$ cat config.mk
export PLATFORM = ihp-sg13g2
export DESIGN_NAME = product_accumulator_32_flat
export DESIGN_NICKNAME = d
export VERILOG_FILES = /design/src/rtl/product_accumulator_32_if.sv /design/src/rtl/product_accumulator_32.sv /design/src/flat_wrapper.sv
export SDC_FILE = /design/constraint.sdc
export NUM_CORES = 1
export LEC_CHECK = 0
export ABC_CLOCK_PERIOD_IN_PS = 2660
export BUFFER_PORTS_ARGS = -buffer_cell sg13g2_buf_4
export CORE_UTILIZATION = 50
export DETAILED_ROUTE_END_ITERATION = 10
export GPL_TIMING_DRIVEN = 1
export PLACE_DENSITY = 0.71
export SLEW_MARGIN = 30
export SYNTH_ARGS = -nofsm -noshare
export SYNTH_HDL_FRONTEND = slang
export SYNTH_SLANG_ARGS = --single-unit
export TNS_END_PERCENT = 5
$ cat constraint.sdc
create_clock -name clk -period 2.66 [get_ports clk]
set_clock_uncertainty 0.15 [all_clocks]
set_input_delay 0.532 -clock clk [delete_from_list [all_inputs] [get_ports clk]]
set_output_delay 0.532 -clock clk [all_outputs]
set_load 0.1 [all_outputs]
$ cat src/rtl/product_accumulator_32_if.sv
// Product-in / sum-out handshake bundle for product_accumulator_32.
// The slave modport is the accumulator's view; the master modport is the source/sink's view.
interface product_accumulator_32_if #(
  parameter int ACC_W = 40,
  parameter int CNT_W = 9
);
  logic [31:0]      prod_in;
  logic             prod_valid;
  logic             prod_last;
  logic             prod_ready;
  logic [ACC_W-1:0] acc_out;
  logic [CNT_W-1:0] acc_cnt;
  logic             acc_ovf;
  logic             acc_forced;
  logic             acc_valid;
  logic             acc_ready;

  modport slave (
    input  prod_in, prod_valid, prod_last, acc_ready,
    output prod_ready, acc_out, acc_cnt, acc_ovf, acc_forced, acc_valid
  );

  modport master (
    output prod_in, prod_valid, prod_last, acc_ready,
    input  prod_ready, acc_out, acc_cnt, acc_ovf, acc_forced, acc_valid
  );
endinterface

$ cat src/rtl/product_accumulator_32.sv
// Sums bursts of 32-bit unsigned products into an ACC_W-bit result with count/overflow flags.
// Define ACC_SATURATE_EN to clamp the sum at all-ones on overflow instead of wrapping.
module product_accumulator_32 #(
  parameter int ACC_W     = 40,
  parameter int MAX_TERMS = 256,
  parameter int CNT_W     = 9
) (
  input  logic                    clk,
  input  logic                    rst,
  product_accumulator_32_if.slave bus
);

  typedef enum logic {ST_ACC = 1'b0, ST_HOLD = 1'b1} state_t;

  state_t           state_q, state_d;
  logic [ACC_W-1:0] acc_q, acc_d;
  logic [CNT_W-1:0] cnt_q, cnt_d;
  logic             ovf_q, ovf_d;
  logic             forced_q, forced_d;

  logic             beat;
  logic [ACC_W:0]   sum_ext;
  logic [ACC_W:0]   prod_ext;

  assign bus.prod_ready = (state_q == ST_ACC) && !rst;
  assign beat           = bus.prod_valid && bus.prod_ready;
  assign prod_ext       = {{(ACC_W + 1 - 32){1'b0}}, bus.prod_in};

  always_comb begin
    state_d  = state_q;
    acc_d    = acc_q;
    cnt_d    = cnt_q;
    ovf_d    = ovf_q;
    forced_d = forced_q;
    sum_ext  = '0;

    case (state_q)
      ST_ACC: begin
        if (beat) begin
          // First beat of a burst replaces the previous burst's sum.
          if (cnt_q == '0) begin
            sum_ext = prod_ext;
          end else begin
            sum_ext = {1'b0, acc_q} + prod_ext;
          end
`ifdef ACC_SATURATE_EN
          acc_d = sum_ext[ACC_W] ? {ACC_W{1'b1}} : sum_ext[ACC_W-1:0];
`else
          acc_d = sum_ext[ACC_W-1:0];
`endif
          ovf_d = ovf_q | sum_ext[ACC_W];
          cnt_d = cnt_q + 1'b1;
          if (bus.prod_last) begin
            state_d  = ST_HOLD;
            forced_d = 1'b0;
          end else if (cnt_q == CNT_W'(MAX_TERMS - 1)) begin
            state_d  = ST_HOLD;
            forced_d = 1'b1;
          end
        end
      end
      ST_HOLD: begin
        if (bus.acc_ready) begin
          state_d  = ST_ACC;
          cnt_d    = '0;
          ovf_d    = 1'b0;
          forced_d = 1'b0;
        end
      end
      default: state_d = ST_ACC;
    endcase
  end

  always_ff @(posedge clk) begin
    if (rst) begin
      state_q  <= ST_ACC;
      acc_q    <= '0;
      cnt_q    <= '0;
      ovf_q    <= 1'b0;
      forced_q <= 1'b0;
    end else begin
      state_q  <= state_d;
      acc_q    <= acc_d;
      cnt_q    <= cnt_d;
      ovf_q    <= ovf_d;
      forced_q <= forced_d;
    end
  end

  assign bus.acc_out    = acc_q;
  assign bus.acc_cnt    = cnt_q;
  assign bus.acc_ovf    = ovf_q;
  assign bus.acc_forced = forced_q;
  assign bus.acc_valid  = (state_q == ST_HOLD);

endmodule

$ cat src/flat_wrapper.sv
// flat-port wrapper written by rule: the top's interface ports become plain ports
module product_accumulator_32_flat 
#(
  parameter int ACC_W     = 40,
  parameter int MAX_TERMS = 256,
  parameter int CNT_W     = 9
)
  (clk, rst, bus_prod_in, bus_prod_valid, bus_prod_last, bus_acc_ready, bus_prod_ready, bus_acc_out, bus_acc_cnt, bus_acc_ovf, bus_acc_forced, bus_acc_valid);
  product_accumulator_32_if #(.ACC_W(ACC_W), .CNT_W(CNT_W)) bus_i ();
  input  logic clk;
  input  logic rst;
  input wire logic [$bits(bus_i.prod_in)-1:0] bus_prod_in;
  input wire logic [$bits(bus_i.prod_valid)-1:0] bus_prod_valid;
  input wire logic [$bits(bus_i.prod_last)-1:0] bus_prod_last;
  input wire logic [$bits(bus_i.acc_ready)-1:0] bus_acc_ready;
  output wire logic [$bits(bus_i.prod_ready)-1:0] bus_prod_ready;
  output wire logic [$bits(bus_i.acc_out)-1:0] bus_acc_out;
  output wire logic [$bits(bus_i.acc_cnt)-1:0] bus_acc_cnt;
  output wire logic [$bits(bus_i.acc_ovf)-1:0] bus_acc_ovf;
  output wire logic [$bits(bus_i.acc_forced)-1:0] bus_acc_forced;
  output wire logic [$bits(bus_i.acc_valid)-1:0] bus_acc_valid;
  assign bus_i.prod_in = bus_prod_in;
  assign bus_i.prod_valid = bus_prod_valid;
  assign bus_i.prod_last = bus_prod_last;
  assign bus_i.acc_ready = bus_acc_ready;
  assign bus_prod_ready = bus_i.prod_ready;
  assign bus_acc_out = bus_i.acc_out;
  assign bus_acc_cnt = bus_i.acc_cnt;
  assign bus_acc_ovf = bus_i.acc_ovf;
  assign bus_acc_forced = bus_i.acc_forced;
  assign bus_acc_valid = bus_i.acc_valid;
  product_accumulator_32 #(.ACC_W(ACC_W), .MAX_TERMS(MAX_TERMS), .CNT_W(CNT_W)) u_core (.clk(clk), .rst(rst), .bus(bus_i));
endmodule
# After elaboration in Yosys (flattened, before gate mapping)
# Index checks and enable logic that the tools add are counted.
# word_totals
regBits,52
latch_bits,0
mem_bits_rw,0
mem_bits_ro,0
input_bits,37
out_inout_bits,53
word_cells,38
mem_count,0
# classes
addsub,2
n_mul,0
n_div,0
magnitude_cmp,0
n_eq_ne,4
shifts,0
n_mux,18
bitwise_logic,2
n_reduce_logical,7
# ops
op,n
41-bit 2-to-1 mux,3
40-bit by 32-bit adder with 41-bit output,1
9-bit 2-to-1 mux,2
9-bit one-hot mux with 2 select lines,1
9-bit by 1-bit adder with 9-bit output (second input constant),1
9-bit by 8-bit equality test with 1-bit output (second input constant),1
9-bit logical NOT,1
1-bit 2-to-1 mux,9
1-bit one-hot mux with 2 select lines,3
2-bit AND reduction,2
3-bit != test (second input constant),1
3-bit AND reduction,1
1-bit logical AND,2
2-bit by 1-bit != test with 1-bit output (second input constant),1
2-bit != test (second input constant),1
1-bit logical NOT,1
1-bit inverter,1
1-bit OR,1

# Depth between registers and ports, before layout
# Gate-level depths: netlist of run 1.
# depth
depth_word,8
mapped_depth,15
depth_no_buf,11

# Worst setup path after synthesis of run 1
# Ideal clock, no wire load.
# synth_timing
path_type,input -> register
start,input bus_prod_in[1]
end,"register u_core.acc_q[28], in the netlist u_core.bus.acc_out[28]"
setup_time_ns,0.125
arrival_time_ns,2.061
t_required_ns,2.385
slack_ns,0.324
cell_stages,14
n_path_buf,3
cell_sequence,buf_8 -> a22oi_1 -> o21ai_1 -> nand3_1 -> buf_4 -> a21oi_2 -> or4_1 -> buf_4 -> a221oi_1 -> nor3_2 -> o21ai_1 -> a221oi_1 -> mux2_1 -> a21oi_2
# synth_between
elab_chain_len,4
# synth_rtl
item,line_no,rtl
"start, declared",flat_wrapper.sv:12,input wire logic [$bits(bus_i.prod_in)-1:0] bus_prod_in;
40-bit by 32-bit adder with 41-bit output,product_accumulator_32.sv:44,"sum_ext = {1'b0, acc_q} + prod_ext;"
41-bit 2-to-1 mux,product_accumulator_32.sv:41,if (cnt_q == '0) begin
41-bit 2-to-1 mux,product_accumulator_32.sv:39,if (beat) begin
41-bit 2-to-1 mux,product_accumulator_32.sv:37,case (state_q)
"end signal, assigned",product_accumulator_32.sv:77,acc_q <= '0;
"end signal, assigned",product_accumulator_32.sv:83,acc_q <= acc_d;
"end, declared",product_accumulator_32.sv:16,"logic [ACC_W-1:0] acc_q, acc_d;"
# No other way between the ends. The select of a mux whose other input is x is not followed.
# A chain may end at the register's enable or synchronous reset.

# Worst setup path after layout of run 1
# layout_timing
start,input bus_prod_in[1]
end,"register u_core.acc_q[37], in the netlist u_core.bus.acc_out[37]"
# Same word-level chain as after synthesis.

==> results.py, run 1 <==
metrics = {
    "run_status": {
        "status": "finished, final reports clean",
    },
    "logic_synthesis": {
        "synthFlopType": "dfrbpq_1",
        "avgSynthCellArea_sq_um": 12.2,
        "syn_area_sq_mm": 0.00953,
        "yosys_register_bits": 52,
        "yosysSeqAreaShare_pct": 26.7,
        "yosysWarnings": 1,
        "syn_inst": 784,
        "yosysUniqueCellTypes": 35,
    },
    "floorplan": {
        "core_sq_mm": 0.0187,
        "well_tap_count": 0,
        "row_count": 36,
        "die_area_sq_mm": 0.0299,
        "dieHeight_microns": 173,
        "ioPinCount": 90,
        "die_w_microns": 173,
        "initial_core_util_pct": 50.8,
    },
    "timing": {
        "period_share_pct": 90.0,
        "tns_ns": 0,
        "final-hold-violation-count": 0,
        "slew_viol_final": 0,
        "max_freq_ghz": 0.418,
        "setup_viol": 0,
        "drv_fanout": 0,
        "rsz0062_at_grt": "false",
        "period_minus_slack_ns": 2.39,
        "relSlewSlack_pct": 88.2,
        "worstMarginPinSlew_ns": 0.296,
    },
    "critical_path": {
        "cp-end-kind": "register",
        "arrival_ns": 2.36,
        "worstSetupPathType": "in2reg",
        "path_max_fanout": 8,
        "critPathRequiredTime_ns": 2.62,
        "cp-start-kind": "input pin",
    },
    "clock_network": {
        "clock_latency_ns": 0.25,
        "postCtsSetupBuffers": 0,
        "tritoncts": "built",
        "cts-root-buf": "buf_4",
        "hold_buffers": 0,
        "cts-buffers-inserted": 9,
        "numClockSinks": 52,
        "htree_levels": 3,
        "cts-resized-gates": 0,
        "clkSlewWorstSetupHoldPaths_ns": 0.05,
        "clockBufferDepth": 2,
    },
    "route": {
        "wl_per_cell_microns": 23.2,
        "drc": 0,
        "ant_nets": 0,
        "viasPerCell": 6.22,
        "routed_wl_mm": 21.3,
        "first_pass_iters": 4,
        "vias": 5709,
        "drt_iter0_markers": 378,
    },
    "power": {
        "comb_power_share_pct": 32.0,
        "irDropWorstVdd_uv": 5430,
        "power.density_mw_per_mm2": 195,
        "p_switching_w": 0.000687,
        "p_leak_nw": 522,
        "seq_power_share_pct": 52.9,
        "p_int_w": 0.00148,
        "clkPwrFrac_pct": 15.1,
        "sw_frac_of_total_pct": 31.8,
    },
    "global_routing": {
        "grt_max_degree": 9,
        "grt_pass1_wl_mm": 34.2,
        "track_usage_pct": 9.50,
        "antenna_found_initial": 0,
        "grt.overflow.total": 0,
        "grt_pass1_vias": 5441,
    },
    "layout": {
        "fin_util_pct": 59.2,
        "nNetsFinal": 953,
        "areaGrowthSynthToFinish_pct": 16.4,
        "drive_above_1_share_pct": 12.9,
        "antenna_cells": 0,
    },
    "placed_design": {
        "place_congestion": 0.505,
        "hpwlAfterDp_mm": 17.1,
        "placement.io_buffers": 89,
    },
    "job": {
        "cap_violations": 0,
    },
    "worst_hold_path": {
        "hp-class": "reg2reg",
    },
}
[critical path, stage by stage]
cell and delay (ns):
buf_4 0.08, a22oi_1 0.12, o21ai_1 0.19, nand3_1 0.25, a21o_1 0.18, nand3_1 0.11, and3_1 0.16, o21ai_1 0.13
a21oi_2 0.19, and3_2 0.21, a21o_1 0.12, nand3_1 0.08
[path summary, 6_finish.rpt]
| path | startpoint | end | slack, ns | cells after the start |
|---|---|---|---|---|
| setup / recovery | bus_prod_in[1] | u_core.bus.acc_out[37] | 0.27 | 12 |
| hold / removal | u_core.bus.acc_forced | u_core.bus.acc_forced | 0.16 | 2 |
| setup reg to reg | u_core.bus.acc_out[0] | u_core.bus.acc_out[37] | 0.36 | 11 |
| hold reg to reg | u_core.bus.acc_forced | u_core.bus.acc_forced | 0.16 | 2 |
[power groups by stage]
stage | combinational (W) | clock, W | sequential, W
after global placement | 0.000667 | 0 | 0.00116
after CTS | 0.000687 | 0.000344 | 0.00114
final | 0.000692 | 0.000327 | 0.00114
after floorplan | 0.000394 | 0 | 0.00128
after detailed placement | 0.000684 | 0 | 0.00116
after global routing | 0.000751 | 0.000371 | 0.00115
[through the flow]
step                setup slack (ns)  instances  cell area (sq um)  hold slack, ns  total power [W]
CTS                            0.317        918              11100           0.162          0.00217
global route                   0.134        918              11100           0.184          0.00227
global placement               0.148        905              10900           0.138          0.00183
detailed placement            0.0606        905              10900           0.146          0.00184
floorplan                      0.324        835               9900           0.387          0.00167
finish                         0.266        918              11100           0.161          0.00216
[logic make-up (layout without fill, tap and decap cells)]
group	after synthesis	in the layout	synth area share, %
and+or+nand+nor	341	341	31.4
AOI/OAI and AO/OA	226	226	24.0
buffers and inverters	115	198	9.18
DFF	52	52	26.7
muxes	30	30	5.71
xor gates and xnor gates	19	19	2.90
other	1	52	0.0762
[synth_stat cells (9+ instances only)]
library cell	instances	area, sq um
nand3_1	35	318
buf_1	47	341
dfrbpq_1	52	2550
xor2_1	12	174
nor3_1	23	209
a21o_1	15	191
nor2_1	87	631
buf_2	15	136
o21ai_1	92	835
and2_1	32	290
a22oi_1	42	456
nand2_1	81	588
buf_4	10	145
mux2_1	30	544
inv_1	42	229
and3_1	10	127
nand2b_1	10	90.7
a221oi_1	11	160
or2_1	15	136
a21oi_1	58	526
nand4_1	9	98.0
[layout by cell type, fill, tap and decap left out]
| cell | synthesis | layout |
|---|---|---|
| nor4_1 | 5 | 5 |
| nand3b_1 | 6 | 6 |
| and3_2 | 2 | 2 |
| buf_1 | 47 | 51 |
| nand2_1 | 81 | 81 |
| a21oi_2 | 8 | 8 |
| nor2b_1 | 8 | 8 |
| inv_1 | 42 | 46 |
| mux2_1 | 30 | 30 |
| and4_1 | 4 | 4 |
| a21oi_1 | 58 | 58 |
| nor3_1 | 23 | 23 |
| nor4_2 | 4 | 4 |
| buf_2 | 15 | 3 |
| nand2b_1 | 10 | 10 |
| xor2_1 | 12 | 12 |
| and3_1 | 10 | 10 |
| a21o_1 | 15 | 15 |
| or4_1 | 3 | 3 |
| o21ai_1 | 92 | 92 |
| nand3_1 | 35 | 35 |
| and2_1 | 32 | 32 |
| tiehi | 1 | 52 |
| a22oi_1 | 42 | 42 |
| nor3_2 | 1 | 1 |
| a221oi_1 | 11 | 11 |
| dfrbpq_1 | 52 | 52 |
| xnor2_1 | 7 | 7 |
| nor2_2 | 2 | 2 |
| nor2_1 | 87 | 87 |
| or2_1 | 15 | 15 |
| buf_4 | 10 | 98 |
| or3_1 | 4 | 4 |
| nand4_1 | 9 | 9 |
[sequential cells by signal (all words and copies together) (netlist names)]
signal	cells
u_core.bus.acc_cnt	9
u_core.bus.acc_ovf	1
u_core.bus.acc_forced	1
u_core.bus.acc_out	40
u_core.bus.acc_valid	1
[final cells by class]
| cell class | instances | area, sq um |
|---|---|---|
| sequential | 52 | 2550 |
| timing repair buffer | 143 | 1690 |
| fill | 1106 | 7650 |
| clock inverter | 4 | 21.8 |
| clock buffer | 9 | 131 |
| multi-input combinational | 616 | 6100 |
| inverter | 42 | 229 |
| tie | 52 | 377 |
[layer usage]
layer	share of wire, %	global-route usage [%]	routed length (microns)	vias to the layer above
Metal4	3.7	0.0300	792	0
Metal5	0	0	0	-
Metal3	43	14.3	9200	183
Metal1	-	-	-	2975
Metal2	53	24.9	11300	2551
No activity file was read; power rests on OpenSTA's default activity.
==> inputs of run 2 (changes only) <==
- CORE_ASPECT_RATIO: not set -> 1.2
==> run 2 against run 1 <==
Critical path type unchanged. Cell area is 0.75% higher. Via count is 1.0% higher. Largest cell class unchanged. Sequential share of layout area shrank 0.17 points. Sequential power about the same. Non-clock buffer count grew 1. Maximum frequency shrank 0.75%. Die area is 0.13% higher.
==> results.py, run 2 (same netlist as run 1, synthesis figures left out) <==
metrics = {
    "run_status": {
        "status": "finished, final reports clean",
    },
    "layout": {
        "fin_util_pct": 60.5,
        "fillers": 1050,
        "stdcell_count": 919,
        "layout_common_cells": "o21ai_1, buf_4, nor2_1",
        "layout_commonest_cell": "o21ai_1",
        "nNetsFinal": 954,
        "areaGrowthSynthToFinish_pct": 17.3,
        "largest_reg_flops": 40,
        "antenna_cells": 0,
        "drive_above_1_share_pct": 12.5,
    },
    "power": {
        "p_leak_nw": 511,
        "irDropWorstVdd_uv": 5810,
        "power.density_mw_per_mm2": 207,
    },
    "critical_path": {
        "critical-path-top-delay-family": "compound AO/OA/AOI/OAI gates",
        "cp-end-kind": "register",
        "slowest_stage": "or4_1",
        "path_max_fanout": 7,
        "cp-start-kind": "input pin",
        "critPathRequiredTime_ns": 2.57,
        "path_depth": 13,
        "worstSetupPathType": "in2reg",
        "r2r_setup_slack_ns": 0.43,
        "crit_buf_inv": 2,
        "timing.rr.end": "u_core.bus.acc_out[19]",
        "r2r_cells": 13,
        "r2r_start": "u_core.bus.acc_out[0]",
        "critPathMaxStageDelay_ns": 0.29,
        "crit_chain": "buf_4, a22oi_1, o21ai_1, nand3_1, buf_1, a21oi_2, or4_1, a221oi_1, nor3_2, o21ai_1, a221oi_1, mux2_1, a21oi_2",
        "arrival_ns": 2.32,
    },
    "clock_network": {
        "clock_latency_ns": 0.18,
        "clkSlewWorstSetupHoldPaths_ns": 0.03,
        "hold_buffers": 0,
        "cts-buffers-inserted": 9,
        "cts-resized-gates": 0,
        "numClockSinks": 52,
        "clockBufferDepth": 2,
        "cts-root-buf": "buf_8",
        "htree_levels": 3,
        "tritoncts": "built",
        "postCtsSetupBuffers": 0,
    },
    "global_routing": {
        "track_usage_pct": 9.72,
        "antenna_found_initial": 0,
        "grt_pass1_wl_mm": 34.4,
        "grt_max_degree": 9,
        "grt.overflow.total": 0,
        "grt_pass1_vias": 5413,
    },
    "worst_hold_path": {
        "min_to": "u_core.bus.acc_forced",
        "hp-class": "reg2reg",
        "hp-start": "u_core.bus.acc_forced",
        "whs_path_depth": 2,
    },
    "route": {
        "drc": 0,
        "dr_wl_metal3_mm": 8.86,
        "viasPerCell": 6.27,
        "wl_metal2_mm": 11.4,
        "wl_per_cell_microns": 23.1,
        "route.metal4.wl_microns": 986,
        "drt_iter0_markers": 461,
        "routed_wl_mm": 21.2,
        "first_pass_iters": 5,
        "ant_nets": 0,
        "vias": 5766,
    },
    "timing": {
        "setup_viol": 0,
        "relSlewSlack_pct": 87.3,
        "period_share_pct": 90.7,
        "slew_viol_final": 0,
        "max_freq_ghz": 0.415,
        "final-hold-violation-count": 0,
        "drv_fanout": 0,
        "tns_ns": 0,
        "worstMarginPinSlew_ns": 0.317,
        "rsz0062_at_grt": "false",
        "fin_hold_ws_ns": 0.153,
        "period_minus_slack_ns": 2.41,
    },
    "floorplan": {
        "dieHeight_microns": 186,
        "core_sq_mm": 0.0185,
        "ioPinCount": 90,
        "initial_core_util_pct": 51.6,
        "die_area_sq_mm": 0.0300,
        "row_count": 39,
        "well_tap_count": 0,
        "die_w_microns": 161,
    },
    "placed_design": {
        "hpwlAfterDp_mm": 17.1,
        "placement.io_buffers": 89,
        "placedCellCount": 906,
        "place_congestion": 0.520,
    },
    "job": {
        "cap_violations": 0,
    },
}
[run 2: cell types whose count changed in the layout (fill, tap and decap cells not counted)]
cell,delta
buf_1,+4
buf_2,-3
buf_8,+9
buf_4,-9
[run 2: routing by layer]
layer	track usage (%)	part of all wire, %	vias up
Metal1	-	-	2980
Metal2	26.7	54	2595
Metal3	13.8	42	191
Metal4	0.0770	4.6	0
Metal5	0	0	-
[run 2: worst max path at each step]
stage | start | endpoint | slack [ns]
after floorplan | bus_prod_in[1] | u_core.bus.acc_out[28] | 0.32
after global placement | bus_prod_in[1] | u_core.bus.acc_out[28] | 0.16
after detailed placement | bus_prod_in[1] | u_core.bus.acc_out[28] | 0.08
after CTS | bus_prod_in[1] | u_core.bus.acc_out[28] | 0.27
after global routing | bus_prod_in[1] | u_core.bus.acc_out[28] | 0.05
final | bus_prod_in[1] | u_core.bus.acc_out[28] | 0.25
[run 2: worst reg2reg max path, delay by kind of cell, from the launching register on]
kind / cells / stage delay (ns)
flops: 1 / 0.25
simple gates: 3 / 0.32
buf+inv: 2 / 0.27
compound gates: 8 / 1.13
[run 2: layout make-up]
cell class,count,area (sq um),area share (%)
multi-input cells,616,6100,54.6
flip-flops and latches,52,2550,22.8
repair buffers,144,1690,15.1
tie cells,52,377,3.38
inverters,42,229,2.05
clock buffers,9,212,1.90
clock inverters,4,21.8,0.195
[run 2: stage by stage]
stage	worst slack (ns)	power, W	instance area, sq um
2_1_floorplan	0.324	0.00167	9900
3_3_place_gp	0.163	0.00183	10900
3_5_place_dp	0.0772	0.00184	10900
4_1_cts	0.267	0.00232	11200
5_1_grt	0.0524	0.00243	11200
6_report	0.248	0.00231	11200
[run 2: power by group]
group	internal, W	switching [W]
sequential	0.00111	0.0000414
combinational	0.000241	0.000446
clock	0.000254	0.000217
==> inputs of run 3 (changes only) <==
- BUFFER_PORTS_ARGS: -buffer_cell sg13g2_buf_4 -> not set
- DONT_BUFFER_PORTS: not set -> 1
- PLACE_DENSITY: 0.71 -> 0.66
==> run 3 against run 2 <==
First-iteration DRC count down 15%. Sequential share of layout area increased by 2.5 points. Clock power about the same. Register-to-register slack lost 0.06 ns. Sequential power barely moved.
==> results.py, run 3 (same netlist as run 1, synthesis figures left out) <==
metrics = {
    "run_status": {
        "status": "finished, final reports clean",
    },
    "layout": {
        "antenna_cells": 0,
        "areaGrowthSynthToFinish_pct": 5.77,
        "drive_above_1_share_pct": 3.27,
        "largest_reg_flops": 40,
        "layout_common_cells": "o21ai_1, nor2_1, nand2_1",
        "stdcell_area_sq_mm": 0.0101,
        "fin_util_pct": 54.6,
        "layout_commonest_cell": "o21ai_1",
        "stdcell_count": 856,
        "nNetsFinal": 891,
        "fillers": 1090,
    },
    "route": {
        "ant_nets": 0,
        "first_pass_iters": 5,
        "viasPerCell": 6.40,
        "routed_wl_mm": 21.1,
        "drt_iter0_markers": 390,
        "wl_per_cell_microns": 24.7,
        "vias": 5475,
        "drc": 0,
    },
    "placed_design": {
        "place_area_sq_mm": 0.00984,
        "place_congestion": 0.511,
        "placedCellCount": 843,
        "hpwlAfterDp_mm": 16.8,
        "placement.io_buffers": 0,
        "dp_slack_ns": 0.156,
    },
    "floorplan": {
        "ioPinCount": 90,
        "core_sq_mm": 0.0185,
        "initial_core_util_pct": 51.6,
        "dieHeight_microns": 186,
        "row_count": 39,
        "die_w_microns": 161,
        "die_area_sq_mm": 0.0300,
        "well_tap_count": 0,
    },
    "global_routing": {
        "antenna_found_initial": 0,
        "track_usage_pct": 9.58,
        "grt_max_degree": 36,
        "grt.overflow.total": 0,
        "grt_pass1_vias": 5234,
        "grt_pass1_wl_mm": 33.6,
    },
    "clock_network": {
        "clock_latency_ns": 0.18,
        "cts-buffers-inserted": 9,
        "clkSlewWorstSetupHoldPaths_ns": 0.03,
        "hold_buffers": 0,
        "numClockSinks": 52,
        "cts-root-buf": "buf_8",
        "postCtsSetupBuffers": 0,
        "htree_levels": 3,
        "tritoncts": "built",
        "cts-resized-gates": 0,
        "clockBufferDepth": 2,
    },
    "power": {
        "irDropWorstVdd_uv": 10100,
        "p_leak_nw": 558,
        "power.density_mw_per_mm2": 220,
    },
    "job": {
        "cap_violations": 0,
    },
    "timing": {
        "drv_fanout": 0,
        "max_freq_ghz": 0.427,
        "period_minus_slack_ns": 2.34,
        "final-hold-violation-count": 0,
        "rsz0062_at_grt": "false",
        "worstMarginPinSlew_ns": 0.538,
        "setup_slack_ns": 0.317,
        "relSlewSlack_pct": 78.6,
        "tns_ns": 0,
        "slew_viol_final": 0,
        "period_share_pct": 88.1,
        "setup_viol": 0,
    },
    "critical_path": {
        "r2r_setup_slack_ns": 0.37,
        "critPathRequiredTime_ns": 2.57,
        "cp-start-kind": "input pin",
        "cp-end-kind": "register",
        "path_max_fanout": 7,
        "arrival_ns": 2.25,
        "worstSetupPathType": "in2reg",
    },
    "worst_hold_path": {
        "hp-class": "reg2reg",
    },
}
==> run 3: cell count changes in the layout (fill, tap and decap cells not counted), sizes merged <==
cell / before / now
buf: 153 / 90
==> run 3: critical path: stages <==
cell	delay (ns)
a22oi_1	0.10
o21ai_1	0.17
nand3_1	0.24
a221oi_1	0.22
o21ai_1	0.18
a221oi_1	0.20
nor2_2	0.10
o21ai_1	0.17
mux2_1	0.20
and3_1	0.09
a21oi_2	0.05
==> run 3: power by group <==
group	total (W)	switching, W	internal [W]
clock	0.000471	0.000216	0.000254
combinational	0.000609	0.000421	0.000189
sequential	0.00114	0.0000311	0.00111
==> run 3: final timing paths <==
kind / start / to / cells past startpoint
hold reg to reg: u_core.bus.acc_out[18] / u_core.bus.acc_out[18] / 2
hold / removal: u_core.bus.acc_out[18] / u_core.bus.acc_out[18] / 2
setup reg to reg: u_core.bus.acc_out[6] / u_core.bus.acc_out[17] / 11
setup / recovery: bus_prod_in[1] / u_core.bus.acc_out[17] / 11
==> run 3: through the flow <==
stage	total power [W]	hold slack (ns)
final	0.00222	0.222
after global routing	0.00233	0.244
after CTS	0.00223	0.228
after detailed placement	0.00176	0.217
after global placement	0.00174	0.215
after floorplan	0.00167	0.387
==> run 3: layer usage <==
| metal | global-route usage [%] | vias to the layer above | wire, microns |
|---|---|---|---|
| Metal3 | 13.8 | 143 | 8830 |
| Metal1 | - | 2847 | - |
| Metal2 | 26.1 | 2483 | 11500 |
| Metal5 | 0 | - | 12 |
| Metal4 | 0.0308 | 2 | 735 |
==> run 3: layout make-up <==
| class | count | area (sq um) | area share [%] |
|---|---|---|---|
| Clock buffer | 9 | 212 | 2.11 |
| Clock inverter | 4 | 21.8 | 0.216 |
| Inverter | 42 | 229 | 2.27 |
| Sequential cell | 52 | 2550 | 25.3 |
| Multi-Input combinational cell | 616 | 6100 | 60.5 |
| Tie cell | 52 | 377 | 3.75 |
| Timing Repair Buffer | 81 | 591 | 5.87 |
